File: src/rtl/reg_write_arbiter.sv
// reg_write_arbiter: round-robin two-requester write sequencer for a register bank with registered one-hot write flags
module reg_write_arbiter #(
  parameter int NREGS   = 8,
  parameter int ADDR_W  = 3,
  parameter int ZERO_R0 = 1
) (
  input  logic              clk,
  input  logic              rst_n,
  input  logic              req0,
  input  logic [ADDR_W-1:0] addr0,
  input  logic [15:0]       data0,
  output logic              ack0,
  input  logic              req1,
  input  logic [ADDR_W-1:0] addr1,
  input  logic [15:0]       data1,
  output logic              ack1,
  output logic [NREGS-1:0]  w_flag,
  output logic [15:0]       w_data,
  output logic              grant_id,
  output logic              err
);
  typedef enum logic {IDLE, ISSUE} state_t;
  state_t state, state_n;
  logic pri, pri_n, win, eff0, eff1, hit;
  logic [ADDR_W-1:0] addr_w;
  logic [15:0] data_w;
  logic [NREGS-1:0] flag_n;
  // grant_id is refreshed on every issue, so it names the requester being acked
  assign ack0 = (state == ISSUE) & ~grant_id;
  assign ack1 = (state == ISSUE) & grant_id;
  always_comb begin
    eff0 = req0 & ~ack0;
    eff1 = req1 & ~ack1;
    win = (eff0 & eff1) ? pri : eff1;
    state_n = (eff0 | eff1) ? ISSUE : IDLE;
    pri_n = (state_n == ISSUE) ? ~win : pri;
    addr_w = win ? addr1 : addr0;
    data_w = win ? data1 : data0;
    flag_n = '0;
    hit = 1'b0;
    for (int i = 0; i < NREGS; i++)
      if (addr_w == i[ADDR_W-1:0]) begin
        hit = 1'b1;
        flag_n[i] = !(ZERO_R0 != 0 && i == 0);
      end
  end
  always_ff @(posedge clk)
    if (!rst_n) begin
      state <= IDLE;
      pri <= 1'b0;
      grant_id <= 1'b0;
      w_flag <= '0;
      w_data <= '0;
      err <= 1'b0;
    end else begin
      state <= state_n;
      pri <= pri_n;
      w_flag <= (state_n == ISSUE) ? flag_n : '0;
      err <= (state_n == ISSUE) & ~hit;
      if (state_n == ISSUE) grant_id <= win;
      if (state_n == ISSUE && |flag_n) w_data <= data_w;
    end
endmodule

File: config.mk
export PLATFORM = asap7
export DESIGN_NAME = reg_write_arbiter
export DESIGN_NICKNAME = d
export VERILOG_FILES = /design/src/rtl/reg_write_arbiter.sv
export SDC_FILE = /design/constraint.sdc
export NUM_CORES = 1
export LEC_CHECK = 0
export BUFFER_PORTS_ARGS = -buffer_cell BUFx2_ASAP7_75t_R
export CAP_MARGIN = 20
export CORE_MARGIN = 1
export CORE_UTILIZATION = 45
export CORNER = BC
export CTS_CLUSTER_DIAMETER = 40
export CTS_CLUSTER_SIZE = 14
export DETAILED_ROUTE_END_ITERATION = 8
export GPL_TIMING_DRIVEN = 0
export PLACE_DENSITY = 0.8
export RECOVER_POWER = 25
export SLEW_MARGIN = 10
export SYNTH_ARGS = -nofsm -noshare
export SYNTH_HDL_FRONTEND = slang
export SYNTH_SLANG_ARGS = --single-unit
export TNS_END_PERCENT = 1
File: constraint.sdc
# times in ps, capacitances in fF
create_clock -name clk -period 190 [get_ports clk]
set_clock_uncertainty 10 [all_clocks]
set_input_delay 0 -clock clk [delete_from_list [all_inputs] [get_ports clk]]
set_output_delay 0 -clock clk [all_outputs]
set_load 1 [all_outputs]
==> results.cfg, run 1 <==
[final_layout]
fillers = 214
postLayoutCellArea_um2 = 36.3
syn2layout_area_growth_pct = 58.4
utilization = 0.730
layout_commonest_cell = BUFx2
finalNetCount = 378
seqCellArea_um2 = 7.58
multi_input_area_um2 = 12.4
final_cell_mix = BUFx2 (163), INVx1 (30), DFFHQNx1 (26)
drive_gt1_frac = 0.606
diodes = 0
final_cells = 387

[critical_path]
crit_fanout = 7
cp-start-kind = register
cp-end-kind = register
cp_common_cell = BUFx6f
arrival_ps = 213
cp_slowest_cell = DFFHQNx1
rrSetupSlack_ps = -6
cpPeakStageDelay_ps = 43
critPathKind = reg2reg
cp.required_ps = 207
cp_cell_sequence = BUFx6f, OAI21x1, OR3x1, AO222x2, BUFx6f, AOI221x1

[grt]
grt_use_total = 0.0916
grt_pass1_wl_um = 1000
grt_pass1_vias = 2337
grt_max_degree = 15
gr-total-overflow = 0

[timing]
rsz0062_at_grt = true
period_needed_ps = 196
worstMarginPinSlew_ps = 56.8
hold_viol_final = 3
fin_tns_setup_ps = -77.9
holdWs_ps = -1.03
fin_crit_sh = 1.03
slew_headroom = 0.822
max_freq_mhz = 5100
setup_viol = 16
layout_setup_ws_ps = -6.12
maxSlewViolCount = 0

[floorplanning]
start_util = 0.461
core_um2 = 49.7
dieArea_um2 = 83.4
rows = 26
die-width_um = 9.13
io-pin-count = 70
die_h_um = 9.13

[place]
place_congestion = 0.484
io_buffers = 66
dpl.hpwl_um = 385
placed_area_um2 = 29.3
dp_slack_ps = -9.86
dp.cells = 296

[routing]
wl_m2_um = 199
num_vias = 2320
drc = 0
wl_m3_um = 305
avgRoutedWirePerCell_um = 1.59
drtIter0Drc = 69
postRouteWirelength_um = 614
wl_m4_um = 58
ant_nets = 0
routed_via_density = 5.99
first_pass_iters = 2

[pwr]
power.density_nw_per_um2 = 16000
power_frac_seq = 0.425
intPower_uw = 393
swShare = 0.321
p_leak_nw = 20.4
peakVddDrop_uv = 4140
p_total_uw = 578
power.net_switching_uw = 186
pwr-share-clk = 0.171
p_comb_frac = 0.405

[synth]
synth.area.top_cells = DFFHQNx1 (33%), AOI221x1 (14%), OAI21x1 (9.7%)
syn_inst = 177
yosys.area.top_type = DFFHQNx1
yosysWarnings = 1
syn_area_per_cell_um2 = 0.129
synth_area_um2 = 22.9
synth_top_area_frac = 0.331
synth_cell_types = 25
seq_area_frac_synth = 0.331
synth_seq_cells = 26

[clocking]
htreeDepth = 1
cts_num_sinks = 26
clock_latency_ps = 37
cts_tree = done
numCtsBuffers = 3
clk_pin_slew_ps = 33
clock_path_buffers = 2
cts_root_buffer = BUFx2

[run_status]
violations = hold timing, setup timing
status = finished, violations left

[worst_hold_path]
min_path_type = in2reg

[job]
drv_cap = 0
==> synthesized netlist by cell type <==
cell      number
BUFx12f        1
BUFx6f         2
AND2x2         4
OAI22x1        1
OR2x2         18
OA21x2         2
OR3x1          1
AOI221x1      16
AO21x1         5
DFFHQNx1      26
OA211x2        2
AND3x1         1
AOI211x1       1
NOR2x1         3
AO222x2        1
OAI21x1       19
TIELOx1        1
OR4x1         18
AOI21x1        1
BUFx2         12
BUFx3          2
AND4x1         7
INVx1         30
AOI22x1        1
NOR3x1         2
==> worst max-delay path, delay by kind of cell, from the launching register on <==
kind / cells / cell delay, ps
AO/OA/AOI/OAI: 3 / 69
flip-flops: 1 / 43
buffers and inverters: 2 / 35
AND/OR/NAND/NOR: 1 / 25
==> per-layer routing <==
layer  track usage  up-vias  part of all wire
M2           0.174     1160              0.32
M6               0        0                 0
M4          0.0273       53             0.094
M5          0.0516        0             0.081
M1               -      939                 -
M3           0.192      168              0.50
M7               0        -                 0
==> power by group through the flow <==
| stage | sequential (mW) | clock, mW | combinational, mW |
|---|---|---|---|
| finish | 0.246 | 0.0987 | 0.234 |
| global route | 0.247 | 0.105 | 0.244 |
| detailed placement | 0.254 | 0 | 0.183 |
| floorplan | 0.252 | 0 | 0.130 |
| global placement | 0.253 | 0 | 0.182 |
| CTS | 0.246 | 0.0990 | 0.230 |
==> state kept, by name, summed over array words and instances, names as in the netlist <==
| name | count |
|---|---|
| grant_id | 1 |
| w_flag | 7 |
| w_data | 16 |
| state | 1 |
| pri | 1 |
==> layout make-up <==
cell class / count / share of cell area
plain buffers: 16 / 0.0418
clock buffers: 4 / 0.00925
inverters: 30 / 0.0362
multi-input cells: 103 / 0.343
flip-flops and latches: 26 / 0.209
well taps: 52 / 0.0418
tie cells: 2 / 0.00241
repair buffers: 154 / 0.317
==> worst paths after layout <==
check,from,endpoint,depth (start not counted)
worst max-delay path,grant_id,w_data[9],6
worst min-delay path,data1[9],w_data[9],5
worst max register to register,grant_id,w_data[9],6
worst min register to register,pri,pri,1
==> repair_timing <==
item | 4_1_cts | 5_1_grt
setup buffers | 3 | 2
hold buffers | 82 | 0
gates resized for setup | 2 | 3
setup endpoints to repair | 17 | 23
pin swaps | 2 | 3
cloned | 1 | 0
hold endpoints to repair | 26 | 0
==> logic make-up (layout without fill, tap and decap cells) <==
logic type,Yosys count,in the layout,synth area share
AOI/OAI and AO/OA,49,49,0.311
buffers and inverters,47,204,0.127
other,1,2,0.00191
and+or+nand+nor,54,54,0.229
DFF,26,26,0.331
Note: power is estimated with default switching activity, not from simulation.
==> run 2: changes to the inputs <==
--- a/config.mk
+++ b/config.mk
@@ -7,15 +7,16 @@
 export LEC_CHECK = 0
 export BUFFER_PORTS_ARGS = -buffer_cell BUFx2_ASAP7_75t_R
 export CAP_MARGIN = 20
+export CELL_PAD_IN_SITES_DETAIL_PLACEMENT = 1
+export CELL_PAD_IN_SITES_GLOBAL_PLACEMENT = 2
 export CORE_MARGIN = 1
-export CORE_UTILIZATION = 45
+export CORE_UTILIZATION = 27
 export CORNER = BC
 export CTS_CLUSTER_DIAMETER = 40
 export CTS_CLUSTER_SIZE = 14
 export DETAILED_ROUTE_END_ITERATION = 8
 export GPL_TIMING_DRIVEN = 0
-export PLACE_DENSITY = 0.8
-export RECOVER_POWER = 25
+export PLACE_DENSITY = 0.79
 export SLEW_MARGIN = 10
 export SYNTH_ARGS = -nofsm -noshare
 export SYNTH_HDL_FRONTEND = slang
==> results.cfg, run 2 (synthesis gave the netlist of run 1 again) <==
[run_status]
status = finished, violations left
violations = setup timing

[grt]
grt_max_degree = 15
grt.m2_usage = 0.136
grt_pass1_vias = 2484
grt_pass1_wl_um = 1110
gr-total-overflow = 0
grt_use_total = 0.0697
busiest_layer = M3
use_m4 = 0.0156
use_m3 = 0.149

[final_layout]
drive_gt1_frac = 0.613
seqCellArea_um2 = 7.58
layout_commonest_cell = BUFx2
finalNetCount = 384
final_cell_mix = BUFx2 (166), INVx1 (30), DFFHQNx1 (26)
syn2layout_area_growth_pct = 62.8
max_flop_register = w_data
fillers = 605
multi_input_area_um2 = 12.4
largestRegisters = w_data x16, w_flag x7
diodes = 0
largest_reg_flops = 16

[clocking]
cts_tree = done
numCtsBuffers = 3
cts_num_sinks = 26
cts_root_buffer = BUFx2
clock_latency_ps = 38
clk_pin_slew_ps = 34
htreeDepth = 1
clock_path_buffers = 2

[floorplanning]
rows = 33
start_util = 0.280
io-pin-count = 70
dieArea_um2 = 126
die_h_um = 11.2
core_um2 = 81.8
die-width_um = 11.2

[routing]
drc = 0
drtIter0Drc = 6
ant_nets = 0
postRouteWirelength_um = 678
first_pass_iters = 2
routed_via_density = 5.58
num_vias = 2270
avgRoutedWirePerCell_um = 1.67

[pwr]
swShare = 0.320
pwr-share-clk = 0.169
power.net_switching_uw = 190
power.density_nw_per_um2 = 15900
power_frac_seq = 0.414
peakVddDrop_uv = 3700
p_leak_nw = 20.9
p_comb_frac = 0.417
intPower_uw = 403

[critical_path]
arrival_ps = 211
critPathKind = reg2reg
cp-start-kind = register
cp-end-kind = register
ff2ff_path_depth = 7
crit_fanout = 5
cp.required_ps = 206

[timing]
worstMarginPinSlew_ps = 58.8
hold_viol_final = 0
setup_viol = 16
rsz0062_at_grt = true
maxSlewViolCount = 0
slew_headroom = 0.816
max_freq_mhz = 5120
layout_setup_ws_ps = -5.46
fin_crit_sh = 1.03
holdWs_ps = 1.86
period_needed_ps = 195

[place]
io_buffers = 66
place_congestion = 0.515
dp_slack_ps = -13.7
dpl.hpwl_um = 439

[worst_hold_path]
hold_depth = 6
min_path_type = in2reg

[job]
drv_cap = 0
==> run 2: changes by cell type in the layout (fill, tap and decap cells not counted), sizes merged <==
| cell | change |
|---|---|
| BUF | +6 |
==> run 2: layout make-up <==
cell class	instances	area share
multi-input combinational	103	0.333
tap	66	0.0516
timing repair buffer	159	0.320
sequential	26	0.203
clock buffer	4	0.00900
buffer	17	0.0450
tie	2	0.00235
inverter	30	0.0352
==> run 2: what timing repair did <==
item | in CTS | in global routing
setup buffers | 6 | 0
setup endpoints to repair | 19 | 23
cloned | 1 | 0
pin swaps | 2 | 3
hold endpoints to repair | 26 | 0
gates resized for setup | 5 | 1
hold buffers | 86 | 0
==> run 2: power groups by stage <==
stage | clock network (mW) | logic, mW | registers [mW]
after floorplan | 0 | 0.130 | 0.252
after global placement | 0 | 0.186 | 0.254
after detailed placement | 0 | 0.186 | 0.254
after CTS | 0.102 | 0.247 | 0.246
after global routing | 0.107 | 0.260 | 0.247
final | 0.100 | 0.247 | 0.246
==> run 2: final timing paths <==
check / end / slack, ps / start
min reg2reg: pri / 32 / pri
min: w_flag[1] / 2 / addr1[0]
max reg2reg: w_data[10] / -5 / grant_id
max: w_data[10] / -5 / grant_id
==> run 2: through the flow <==
step / area (um^2) / cells / utilization / TNS, ps / total power, mW
floorplan: 23.0 / 178 / - / 0 / 0.382
global placement: 29.7 / 310 / 0.363 / -153 / 0.439
detailed placement: 29.7 / 310 / 0.363 / -145 / 0.440
CTS: 37.3 / 407 / 0.455 / -26.8 / 0.594
global route: 37.3 / 407 / 0.456 / -127 / 0.614
finish: 37.3 / 407 / 0.456 / -53.7 / 0.593
==> run 2: critical path: stages, from the launching register on <==
cell and delay [ps]:
DFFHQNx1 44, BUFx6f 15, OAI21x1 15, OR3x1 24, AO222x2 30, BUFx6f 16
BUFx6f 14, AOI221x1 12
==> run 2: routing by layer <==
layer / routed length (um) / part of all wire / vias to the layer above
M4: 38 / 0.056 / 47
M6: 0 / 0 / 0
M1: - / - / 951
M2: 250 / 0.37 / 1173
M7: 0 / 0 / -
M5: 56 / 0.083 / 0
M3: 332 / 0.49 / 99
==> run 3: changes to the inputs <==
==> constraint.sdc (replaced) <==
# times in ps, capacitances in fF
create_clock -name clk -period 176 [get_ports clk]
set_clock_uncertainty 10 [all_clocks]
set_input_delay 0 -clock clk [delete_from_list [all_inputs] [get_ports clk]]
set_output_delay 0 -clock clk [all_outputs]
set_load 1 [all_outputs]
==> results.cfg, run 3 (synthesis gave the netlist of run 1 again) <==
[run_status]
status = finished, violations left
violations = setup timing

[final_layout]
largest_reg_flops = 16
layout_commonest_cell = BUFx2
syn2layout_area_growth_pct = 61.1
largestRegisters = w_data x16, w_flag x7
fillers = 608
final_cell_mix = BUFx2 (159), INVx1 (30), DFFHQNx1 (26)
seqCellArea_um2 = 7.58
finalNetCount = 380
max_flop_register = w_data
drive_gt1_frac = 0.607
postLayoutCellArea_um2 = 36.9
diodes = 0
multi_input_area_um2 = 12.4

[clocking]
clock_latency_ps = 37
htreeDepth = 1
cts_num_sinks = 26
cts_root_buffer = BUFx2
clock_path_buffers = 2
cts_tree = done
clk_pin_slew_ps = 32
numCtsBuffers = 3

[job]
drv_cap = 0

[grt]
grt_use_total = 0.0667
grt_pass1_wl_um = 1080
grt_max_degree = 14
grt_pass1_vias = 2440
gr-total-overflow = 0

[pwr]
power_frac_seq = 0.432
pwr-share-clk = 0.146
power.density_nw_per_um2 = 16600
swShare = 0.322
p_leak_nw = 20.7
p_comb_frac = 0.423
peakVddDrop_uv = 4400
intPower_uw = 416
power.net_switching_uw = 198

[critical_path]
ff2ff_path_depth = 6
crit_path_end = w_data[12]
crit_start = state
cp.required_ps = 191
cp-end-kind = register
critPathKind = reg2reg
reg2reg_from = state
cp-start-kind = register
arrival_ps = 208
crit_fanout = 6
r2r_end = w_data[12]
rrSetupSlack_ps = -18

[routing]
postRouteWirelength_um = 666
drtIter0Drc = 33
wl_m2_um = 249
avgRoutedWirePerCell_um = 1.66
wl_m4_um = 38
drc = 0
ant_nets = 0
num_vias = 2238
wl_m3_um = 328
routed_via_density = 5.57
first_pass_iters = 3

[floorplanning]
dieArea_um2 = 126
rows = 33
start_util = 0.280
die-width_um = 11.2
die_h_um = 11.2
core_um2 = 81.8
io-pin-count = 70

[timing]
rsz0062_at_grt = true
max_freq_mhz = 5160
period_needed_ps = 194
slew_headroom = 0.815
fin_tns_setup_ps = -310
worstMarginPinSlew_ps = 59.3
fin_crit_sh = 1.10
setup_viol = 23
layout_setup_ws_ps = -17.7
hold_viol_final = 0
maxSlewViolCount = 0

[place]
dp_slack_ps = -20.6
placed_area_um2 = 29.7
io_buffers = 66
place_congestion = 0.517
dpl.hpwl_um = 446

[worst_hold_path]
min_path_type = in2reg
hold_depth = 5
## run 3: cell types whose count changed in the layout (fill, tap and decap cells not counted), sizes merged
| cell | change |
|---|---|
| BUF | -5 |
## run 3: final cells by class
type / count / area share
clock buffer: 3 / 0.00593
multi-input combinational: 103 / 0.337
inverter: 30 / 0.0356
buffer: 17 / 0.0471
timing repair buffer: 155 / 0.314
sequential: 26 / 0.206
tap: 66 / 0.0522
tie: 2 / 0.00237
## run 3: metal layers
| metal | GRT usage | vias to the layer above | share of wire |
|---|---|---|---|
| M1 | - | 942 | - |
| M2 | 0.131 | 1156 | 0.37 |
| M3 | 0.141 | 93 | 0.49 |
| M4 | 0.0175 | 47 | 0.057 |
| M5 | 0.0351 | 0 | 0.074 |
| M6 | 0 | 0 | 0 |
| M7 | 0 | - | 0 |
## run 3: power groups by stage
stage | Clock [mW] | Sequential [mW] | Combinational (mW)
global route | 0.0960 | 0.266 | 0.272
CTS | 0.0918 | 0.265 | 0.258
global placement | 0 | 0.274 | 0.201
floorplan | 0 | 0.272 | 0.141
finish | 0.0893 | 0.265 | 0.259
detailed placement | 0 | 0.274 | 0.201
## run 3: how the worst min path moves through the flow
stage | end | from | slack, ps
CTS | w_data[12] | data1[12] | 0.1
global route | w_data[14] | data1[14] | 0.8
floorplan | w_flag[1] | addr1[2] | -0.2
finish | w_data[12] | data1[12] | 1
detailed placement | w_flag[3] | rst_n | 13
global placement | w_flag[3] | rst_n | 12
## run 3: worst max-delay path, stage by stage, from the launching register on
cell	delay (ps)
DFFHQNx1	48
AND3x2	33
OAI22x1	12
AO222x2	33
BUFx6f	17
BUFx6f	14
AOI221x1	11
## run 3: stage by stage
step	std cells	util	power [mW]	hold slack (ps)
2_1_floorplan	178	-	0.413	-0.218
3_3_place_gp	310	0.363	0.475	12.4
3_5_place_dp	310	0.363	0.475	12.9
4_1_cts	401	0.449	0.615	0.124
5_1_grt	402	0.451	0.634	0.770
6_report	402	0.451	0.614	1.18
## run 3: repair_timing
| action | in CTS | in global routing |
|---|---|---|
| endpoints found under the setup margin | 25 | 25 |
| setup buffers | 6 | 1 |
| hold endpoints to repair | 26 | 0 |
| pin swaps | 4 | 2 |
| resized for setup | 5 | 3 |
| hold buffers | 81 | 0 |
| cloned | 1 | 0 |
